`src/rtl/lead_one_enc_pipe.sv`:
```
// Two-stage, group-based leading-one encoder with valid/ready handshakes on both sides.
// Define LOD_NORM_EN to add the out_norm port, the S1 data register and the normalising shifter.
module lead_one_enc_pipe #(
   parameter  int WIDTH = 16,
   parameter  int GROUP = 4,
   localparam int IW    = $clog2(WIDTH)
) (
   input  logic             clk,
   input  logic             rst_n,
   input  logic             in_valid,
   output logic             in_ready,
   input  logic [WIDTH-1:0] in_data,
   input  logic             in_lsb,
   output logic             out_valid,
   input  logic             out_ready,
   output logic [IW-1:0]    out_idx,
`ifdef LOD_NORM_EN
   output logic [WIDTH-1:0] out_norm,
`endif
   output logic             out_zero
);
   localparam int NG = WIDTH / GROUP;
   localparam int LW = $clog2(GROUP);

   logic                  s2_adv;
   logic                  s1_adv;
   logic                  s1_valid_reg;
   logic                  s1_lsb_reg;
   logic [NG-1:0]         s1_any_reg;
   logic [NG-1:0][LW-1:0] s1_idx_reg;
   logic [NG-1:0]         grp_any_next;
   logic [NG-1:0][LW-1:0] grp_idx_next;
   logic                  s2_valid_reg;
   logic [IW-1:0]         out_idx_reg;
   logic [IW-1:0]         out_idx_next;
   logic                  out_zero_reg;
   logic                  out_zero_next;

   assign s2_adv    = !s2_valid_reg || out_ready;
   assign s1_adv    = !s1_valid_reg || s2_adv;
   assign in_ready  = s1_adv;
   assign out_valid = s2_valid_reg;
   assign out_idx   = out_idx_reg;
   assign out_zero  = out_zero_reg;

   // Stage 1: each group reports whether it holds a one and where its local winner sits.
   for (genvar gi = 0; gi < NG; gi++) begin : g_grp
      logic [GROUP-1:0] slice;
      logic [LW-1:0]    lidx;

      assign slice = in_data[gi*GROUP +: GROUP];

      always_comb begin
         lidx = '0;
         if (in_lsb) begin
            for (int b = GROUP - 1; b >= 0; b--) begin
               if (slice[b]) lidx = LW'(b);
            end
         end else begin
            for (int b = 0; b < GROUP; b++) begin
               if (slice[b]) lidx = LW'(b);
            end
         end
      end

      assign grp_any_next[gi] = |slice;
      assign grp_idx_next[gi] = lidx;
   end

   always_ff @(posedge clk) begin
      if (!rst_n) begin
         s1_valid_reg <= 1'b0;
         s1_lsb_reg   <= 1'b0;
         s1_any_reg   <= '0;
         s1_idx_reg   <= '0;
      end else if (s1_adv) begin
         s1_valid_reg <= in_valid;
         if (in_valid) begin
            s1_lsb_reg <= in_lsb;
            s1_any_reg <= grp_any_next;
            s1_idx_reg <= grp_idx_next;
         end
      end
   end

   // Stage 2: pick the winning group; last assignment in scan order wins.
   always_comb begin
      out_idx_next  = '0;
      out_zero_next = ~|s1_any_reg;
      if (s1_lsb_reg) begin
         for (int g = NG - 1; g >= 0; g--) begin
            if (s1_any_reg[g]) out_idx_next = IW'(g * GROUP) + IW'(s1_idx_reg[g]);
         end
      end else begin
         for (int g = 0; g < NG; g++) begin
            if (s1_any_reg[g]) out_idx_next = IW'(g * GROUP) + IW'(s1_idx_reg[g]);
         end
      end
   end

   always_ff @(posedge clk) begin
      if (!rst_n) begin
         s2_valid_reg <= 1'b0;
         out_idx_reg  <= '0;
         out_zero_reg <= 1'b0;
      end else if (s2_adv) begin
         s2_valid_reg <= s1_valid_reg;
         if (s1_valid_reg) begin
            out_idx_reg  <= out_idx_next;
            out_zero_reg <= out_zero_next;
         end
      end
   end

`ifdef LOD_NORM_EN
   logic [WIDTH-1:0] s1_data_reg;
   logic [WIDTH-1:0] out_norm_reg;
   logic [WIDTH-1:0] out_norm_next;

   // A zero word shifts to zero in either direction, so no special case is needed.
   always_comb begin
      out_norm_next = '0;
      if (s1_lsb_reg) out_norm_next = s1_data_reg >> out_idx_next;
      else            out_norm_next = s1_data_reg << (IW'(WIDTH - 1) - out_idx_next);
   end

   always_ff @(posedge clk) begin
      if (!rst_n) begin
         s1_data_reg  <= '0;
         out_norm_reg <= '0;
      end else begin
         if (s1_adv && in_valid)       s1_data_reg  <= in_data;
         if (s2_adv && s1_valid_reg)   out_norm_reg <= out_norm_next;
      end
   end

   assign out_norm = out_norm_reg;
`endif

endmodule
```
`config.mk`:
```
export PLATFORM = asap7
export DESIGN_NAME = lead_one_enc_pipe
export DESIGN_NICKNAME = d
export VERILOG_FILES = /design/src/rtl/lead_one_enc_pipe.sv
export SDC_FILE = /design/constraint.sdc
export NUM_CORES = 1
export LEC_CHECK = 0
export CAP_MARGIN = 10
export CELL_PAD_IN_SITES_DETAIL_PLACEMENT = 1
export CELL_PAD_IN_SITES_GLOBAL_PLACEMENT = 1
export CORE_MARGIN = 2
export CORE_UTILIZATION = 51
export CORNER = WC
export DETAILED_ROUTE_END_ITERATION = 7
export DONT_BUFFER_PORTS = 1
export GPL_ROUTABILITY_DRIVEN = 0
export HOLD_SLACK_MARGIN = 8.0
export MAX_ROUTING_LAYER = M5
export PLACE_DENSITY_LB_ADDON = 0.1
export SYNTH_ARGS = -nofsm -noshare
export SYNTH_HDL_FRONTEND = slang
export SYNTH_SLANG_ARGS = --single-unit
```
`constraint.sdc`:
```
# times in ps, capacitances in fF
create_clock -name clk -period 490 [get_ports clk]
set_input_delay 98 -clock clk [delete_from_list [all_inputs] [get_ports clk]]
set_output_delay 98 -clock clk [all_outputs]
set_load 10 [all_outputs]
```
==> out/summary.txt, run 1 <==
====================================================================================
Share of synthesized area occupied by flip-flops and latches ..........       31.65%
Placeable core region .................................................  33.68 sq um
Count of warnings emitted by yosys ....................................            1
Final worst setup slack ...............................................     63.27 ps
Required @ worst endpoint .............................................       392 ps
Max capacitance violation total .......................................            0
Clock-pin slew on the worst setup and hold paths ......................        55 ps
RSZ-0062 raised after global routing ..................................        false
Total number of vias ..................................................         1278
M3 wirelength from detailed routing ...................................       164 um
Length in cells of the worst reg-to-reg path ..........................            4
Post-route clock skew .................................................     6.793 ps
First-pass GRT wire length ............................................       576 um
Fin nets ..............................................................          167
Worst relative slew slack .............................................       46.20%
Maximum number of pins on one net before global-route repair ..........           19
Startpoint type of the worst setup path ...............................         flop
CTS tree ..............................................................         done
Post-synthesis cell type count ........................................           28
Hold violation count in the final report ..............................            0
Residual overflow from global routing .................................            0
VDD IR max ............................................................      1204 uV
Drc violations ........................................................            0
Cell area after layout ................................................  18.59 sq um
Pins Over Slew Limit ..................................................            0
Total of fill cells in the finished design ............................          252
Endpoint of the lowest-slack register-to-register path ................ s1_any_reg[3]
Critical path origin .................................................. s1_valid_reg
Cts repair resizes ....................................................            0
Largest fanout of any net on the critical path ........................           11
Total wire length .....................................................       366 um
Number of rows in the core area .......................................           21
Initial DRC count .....................................................           18
IO buf count ..........................................................            0
Root Driver ...........................................................        BUFx2
Max Fclk ..............................................................    2.343 GHz
WL M2 .................................................................       125 um
Initial core utilization ..............................................       54.72%
Path class of the lowest-slack min-delay path .........................       in2reg
Reg-to-reg critical path startpoint ................................... s1_valid_reg
Remaining number of nets flagged by the antenna check after routing ...            0
Number of sinks driven by the clock tree ..............................           20
Flip-flop count of the largest register, all copies and words added ...            8
Synth Net Count .......................................................          174
Mean number of vias per cell ..........................................        6.834
Number of diodes added for antenna fixing .............................            0
Post-CTS setup buffer count ...........................................            0
Number of buffers inserted for hold repair after clock tree synthesis .            0
Capturing instance or port of the critical path .......................     in_ready
M4 Wirelength .........................................................        44 um
Critical path class ...................................................      reg2out
Post-synthesis register bit count .....................................           20
Post-place instance area ..............................................  18.25 sq um
Worst setup slack for register-to-register paths ......................       137 ps
Detailed-router iteration count before antenna repair .................            2
Area growth from synthesis to layout ..................................      0.8709%
Detailed placement HPWL ...............................................     295.2 um
Status ................................................................    completed
Insertion delay to the later sink of the worst-skew pair ..............        70 ps
Final count of negative-setup-slack endpoints .........................            0
Data arrival time of the worst path ...................................       329 ps
Share of the core filled with cells ...................................       55.19%
Share of synthesized flip-flops with an asynchronous set or reset .....           0%
Die width .............................................................     10.01 um
Area of the multi-input gates .........................................  10.06 sq um
Total number of H-tree levels .........................................            1
Transition time of the tightest slew-check pin ........................     172.2 ps
Minimum period implied by the final worst setup slack .................     426.7 ps
Total Die Area ........................................................  100.2 sq um
I/O pin total .........................................................           28
Post-Place Worst Slack ................................................     139.1 ps
CP endpoint kind ...................................................... primary output
Deepest clock path buffer count .......................................            2
Routed wirelength normalized by instance count ........................     1.957 um
Highest metal layer used by the detailed router .......................           M5
Share of cells above drive strength 1 .................................       24.83%
Leading register cell type out of synthesis ...........................     DFFHQNx1
All-layer global routing usage ........................................       5.867%
Sequential standard cell area .........................................  5.832 sq um
Vias in the first global route ........................................         1291
Clock buffers created by TritonCTS ....................................            3
PwrDens ............................................................... 4398 nW/um^2
Y dimension of the die ................................................     10.01 um
Cell leakage power ....................................................     185.5 nW
Post-Syn Area .........................................................  18.43 sq um
Cells after Synth .....................................................          153
Setup total negative slack ............................................         0 ps
Tcrit/Tclk final ......................................................       87.09%
Avg Cell Area, Syn .................................................... 0.1205 sq um
====================================================================================
synth_stat cells (all sizes together) (3+ instances only):
library cell | instances | area (sq um)
AOI21 | 5 | 0.5832
AND2 | 3 | 0.2624
OA211 | 10 | 1.166
AO221 | 5 | 0.7290
NAND2 | 7 | 0.6707
DFFHQN | 20 | 5.832
OR3 | 3 | 0.2770
BUF | 13 | 1.473
AO21 | 23 | 2.012
INV | 24 | 1.064
OA21 | 9 | 0.9185
OR2 | 5 | 0.4666
OAI21 | 6 | 0.6998
AND5 | 3 | 0.3499
AND3 | 6 | 0.5249
OR5 | 4 | 0.4666
metrics by stage:
| stage | instances | total power, W | hold slack, ps |
|---|---|---|---|
| after floorplan | 153 | 0.00006535 | 92.32 |
| after global placement | 183 | 0.00006355 | 96.31 |
| after detailed placement | 183 | 0.00006395 | 96.01 |
| after CTS | 187 | 0.00008210 | 18.18 |
| after global routing | 187 | 0.00008406 | 14.99 |
| final | 187 | 0.00008175 | 19.10 |
area by class of cell:
class / count / share of cell area [%]
multi-input combinational: 96 / 54.12
sequential: 20 / 31.37
tap: 42 / 6.588
inverter: 24 / 5.725
clock buffer: 4 / 1.804
timing repair buffer: 1 / 0.3922
kinds of logic after synthesis:
family | count (synthesis) | synth area share, %
AOI/OAI and AO/OA | 62 | 36.63
and+or+nand+nor | 34 | 17.96
DFF | 20 | 31.65
buffers and inverters | 37 | 13.77
report_power, final:
group,leakage (nW),switching [W],internal (W)
clock,4.71,0.0000117,0.00000782
combinational,125,0.00000949,0.00000905
sequential,55.8,0.00000274,0.0000408
total,185,0.0000239,0.0000577
how the worst min path moves through the flow:
stage	startpoint	endpoint	slack, ps	cells after the start
after detailed placement	s1_idx_reg[6]	s1_idx_reg[6]	96	2
after global routing	rst_n	s1_any_reg[2]	15	1
after global placement	s1_idx_reg[6]	s1_idx_reg[6]	96	2
final	rst_n	s1_any_reg[1]	19	1
after floorplan	s1_idx_reg[6]	s1_idx_reg[6]	92	2
after CTS	rst_n	s1_any_reg[0]	18	1
worst max-delay path: stages (launching register included):
cell,delay (ps)
DFFHQNx1,110
OR3x2,72
BUFx2,75
cell usage in the layout (no fill, tap or decap), types with 4 or more instances in the layout:
cell and count:
OR2x2 4, AO221x1 5, OAI21x1 6, OR5x1 4, AOI21x1 5, AND3x1 6, BUFx2 4, OA21x2 9
DFFHQNx1 20, INVx1 23, AO21x1 23, OA211x2 10, NAND2x1 6
layer usage:
layer / track usage, % / vias to the layer above
M7: - / -
M6: - / 0
M5: 3.082 / 0
M4: 2.510 / 16
M3: 8.475 / 61
M2: 8.186 / 678
M1: - / 523
No activity file was read; power rests on OpenSTA's default activity.
==> run 2, diff against run 1 <==
Settings changed: CORE_UTILIZATION 51 to 50.
==> out/summary.txt, run 2 (synthesized netlist as in run 1, its figures left out) <==
====================================================================================
Vias in the first global route ........................................         1315
Detailed-router iteration count before antenna repair .................            3
Post-place instance area ..............................................  18.25 sq um
Power after layout .................................................... 0.00008179 W
IO buf count ..........................................................            0
Total number of H-tree levels .........................................            1
Number of sinks driven by the clock tree ..............................           20
Post-CTS setup buffer count ...........................................            0
Placeable core region .................................................  33.99 sq um
Number of rows in the core area .......................................           21
Startpoint type of the worst setup path ...............................         flop
Remaining number of nets flagged by the antenna check after routing ...            0
M4 Wirelength .........................................................        58 um
Largest fanout of any net on the critical path ........................           11
Routed wirelength normalized by instance count ........................     1.995 um
Clock buffers created by TritonCTS ....................................            3
Drc violations ........................................................            0
Die width .............................................................     10.07 um
RSZ-0062 raised after global routing ..................................        false
Cell leakage power ....................................................     185.5 nW
Hold violation count in the final report ..............................            0
Number of diodes added for antenna fixing .............................            0
Final cell count without fillers ......................................          187
Total of fill cells in the finished design ............................          249
Tcrit/Tclk final ......................................................       87.00%
First-pass GRT wire length ............................................       604 um
Cts repair resizes ....................................................            0
Total number of vias ..................................................         1289
Worst relative slew slack .............................................       46.65%
Area growth from synthesis to layout ..................................      0.8709%
Insertion delay to the later sink of the worst-skew pair ..............        70 ps
Max capacitance violation total .......................................            0
Initial DRC count .....................................................           18
Flip-flop count of the largest register, all copies and words added ...            8
Pins Over Slew Limit ..................................................            0
VDD IR max ............................................................      1476 uV
Initial core utilization ..............................................       54.23%
Minimum period implied by the final worst setup slack .................     426.3 ps
M3 wirelength from detailed routing ...................................       165 um
Detailed placement HPWL ...............................................     305.1 um
Maximum number of pins on one net before global-route repair ..........           19
Transition time of the tightest slew-check pin ........................     170.7 ps
Total Die Area ........................................................  101.4 sq um
Setup total negative slack ............................................         0 ps
Mean number of vias per cell ..........................................        6.893
Y dimension of the die ................................................     10.07 um
Data arrival time of the worst path ...................................       328 ps
Area of the multi-input gates .........................................  10.06 sq um
Number of buffers inserted for hold repair after clock tree synthesis .            0
Required @ worst endpoint .............................................       392 ps
Final count of negative-setup-slack endpoints .........................            0
WL M2 .................................................................       126 um
Sequential standard cell area .........................................  5.832 sq um
CP endpoint kind ...................................................... primary output
Critical path class ...................................................      reg2out
Residual overflow from global routing .................................            0
Root Driver ...........................................................        BUFx2
Max Fclk ..............................................................    2.346 GHz
Total wire length .....................................................       373 um
Status ................................................................    completed
Deepest clock path buffer count .......................................            2
PwrDens ............................................................... 4400 nW/um^2
Total placed cells including tap cells ................................          183
Fin nets ..............................................................          167
I/O pin total .........................................................           28
Clock-pin slew on the worst setup and hold paths ......................        54 ps
All-layer global routing usage ........................................       6.180%
Path class of the lowest-slack min-delay path .........................       in2reg
Cell area after layout ................................................  18.59 sq um
Post-route clock skew .................................................     6.311 ps
Most frequent cells in the layout ..................................... INVx1 (23), AO21x1 (23), DFFHQNx1 (20)
CTS tree ..............................................................         done
Share of cells above drive strength 1 .................................       24.83%
====================================================================================
## run 2: cell counts in the layout (fill, tap and decap cells not counted)
Identical to the previous run, type by type.
## run 2: layer usage
layer,global-route usage (%),up-vias,part of all wire (%)
M1,-,523,-
M2,8.571,684,34
M3,8.864,72,44
M4,3.459,10,16
M5,2.565,0,5.6
M6,-,0,0
M7,-,-,0
## run 2: per-stage QoR
step	util [%]	hold slack (ps)	setup slack, ps
2_1_floorplan	-	92.32	156.7
3_3_place_gp	53.71	97.28	145.0
3_5_place_dp	53.71	100.3	137.8
4_1_cts	54.70	17.38	60.32
5_1_grt	54.70	12.39	47.99
6_report	54.70	20.04	63.68
## run 2: final cells by class
type / instances / share of cell area (%)
Clock buffer: 4 / 1.804
Timing Repair Buffer: 1 / 0.3922
Inverter: 24 / 5.725
Tap cell: 42 / 6.588
Sequential cell: 20 / 31.37
Multi-Input combinational cell: 96 / 54.12
## run 2: path summary, 6_finish.rpt
| kind | from | to | slack, ps | cells past startpoint |
|---|---|---|---|---|
| hold reg to reg | s1_idx_reg[6] | s1_idx_reg[6] | 99 | 2 |
| setup reg to reg | s1_valid_reg | s1_lsb_reg | 132 | 4 |
| hold / removal | rst_n | s1_any_reg[3] | 20 | 1 |
| setup / recovery | s1_valid_reg | in_ready | 64 | 2 |
## run 2: critical path: stages, from the launching register on
cell and delay (ps):
DFFHQNx1 109, OR3x2 71, BUFx2 76
## run 2: report_power, final
group	switching [W]	leakage, nW	internal (W)
clock	0.0000117	4.71	0.00000782
sequential	0.00000268	55.8	0.0000408
combinational	0.00000962	125	0.00000905
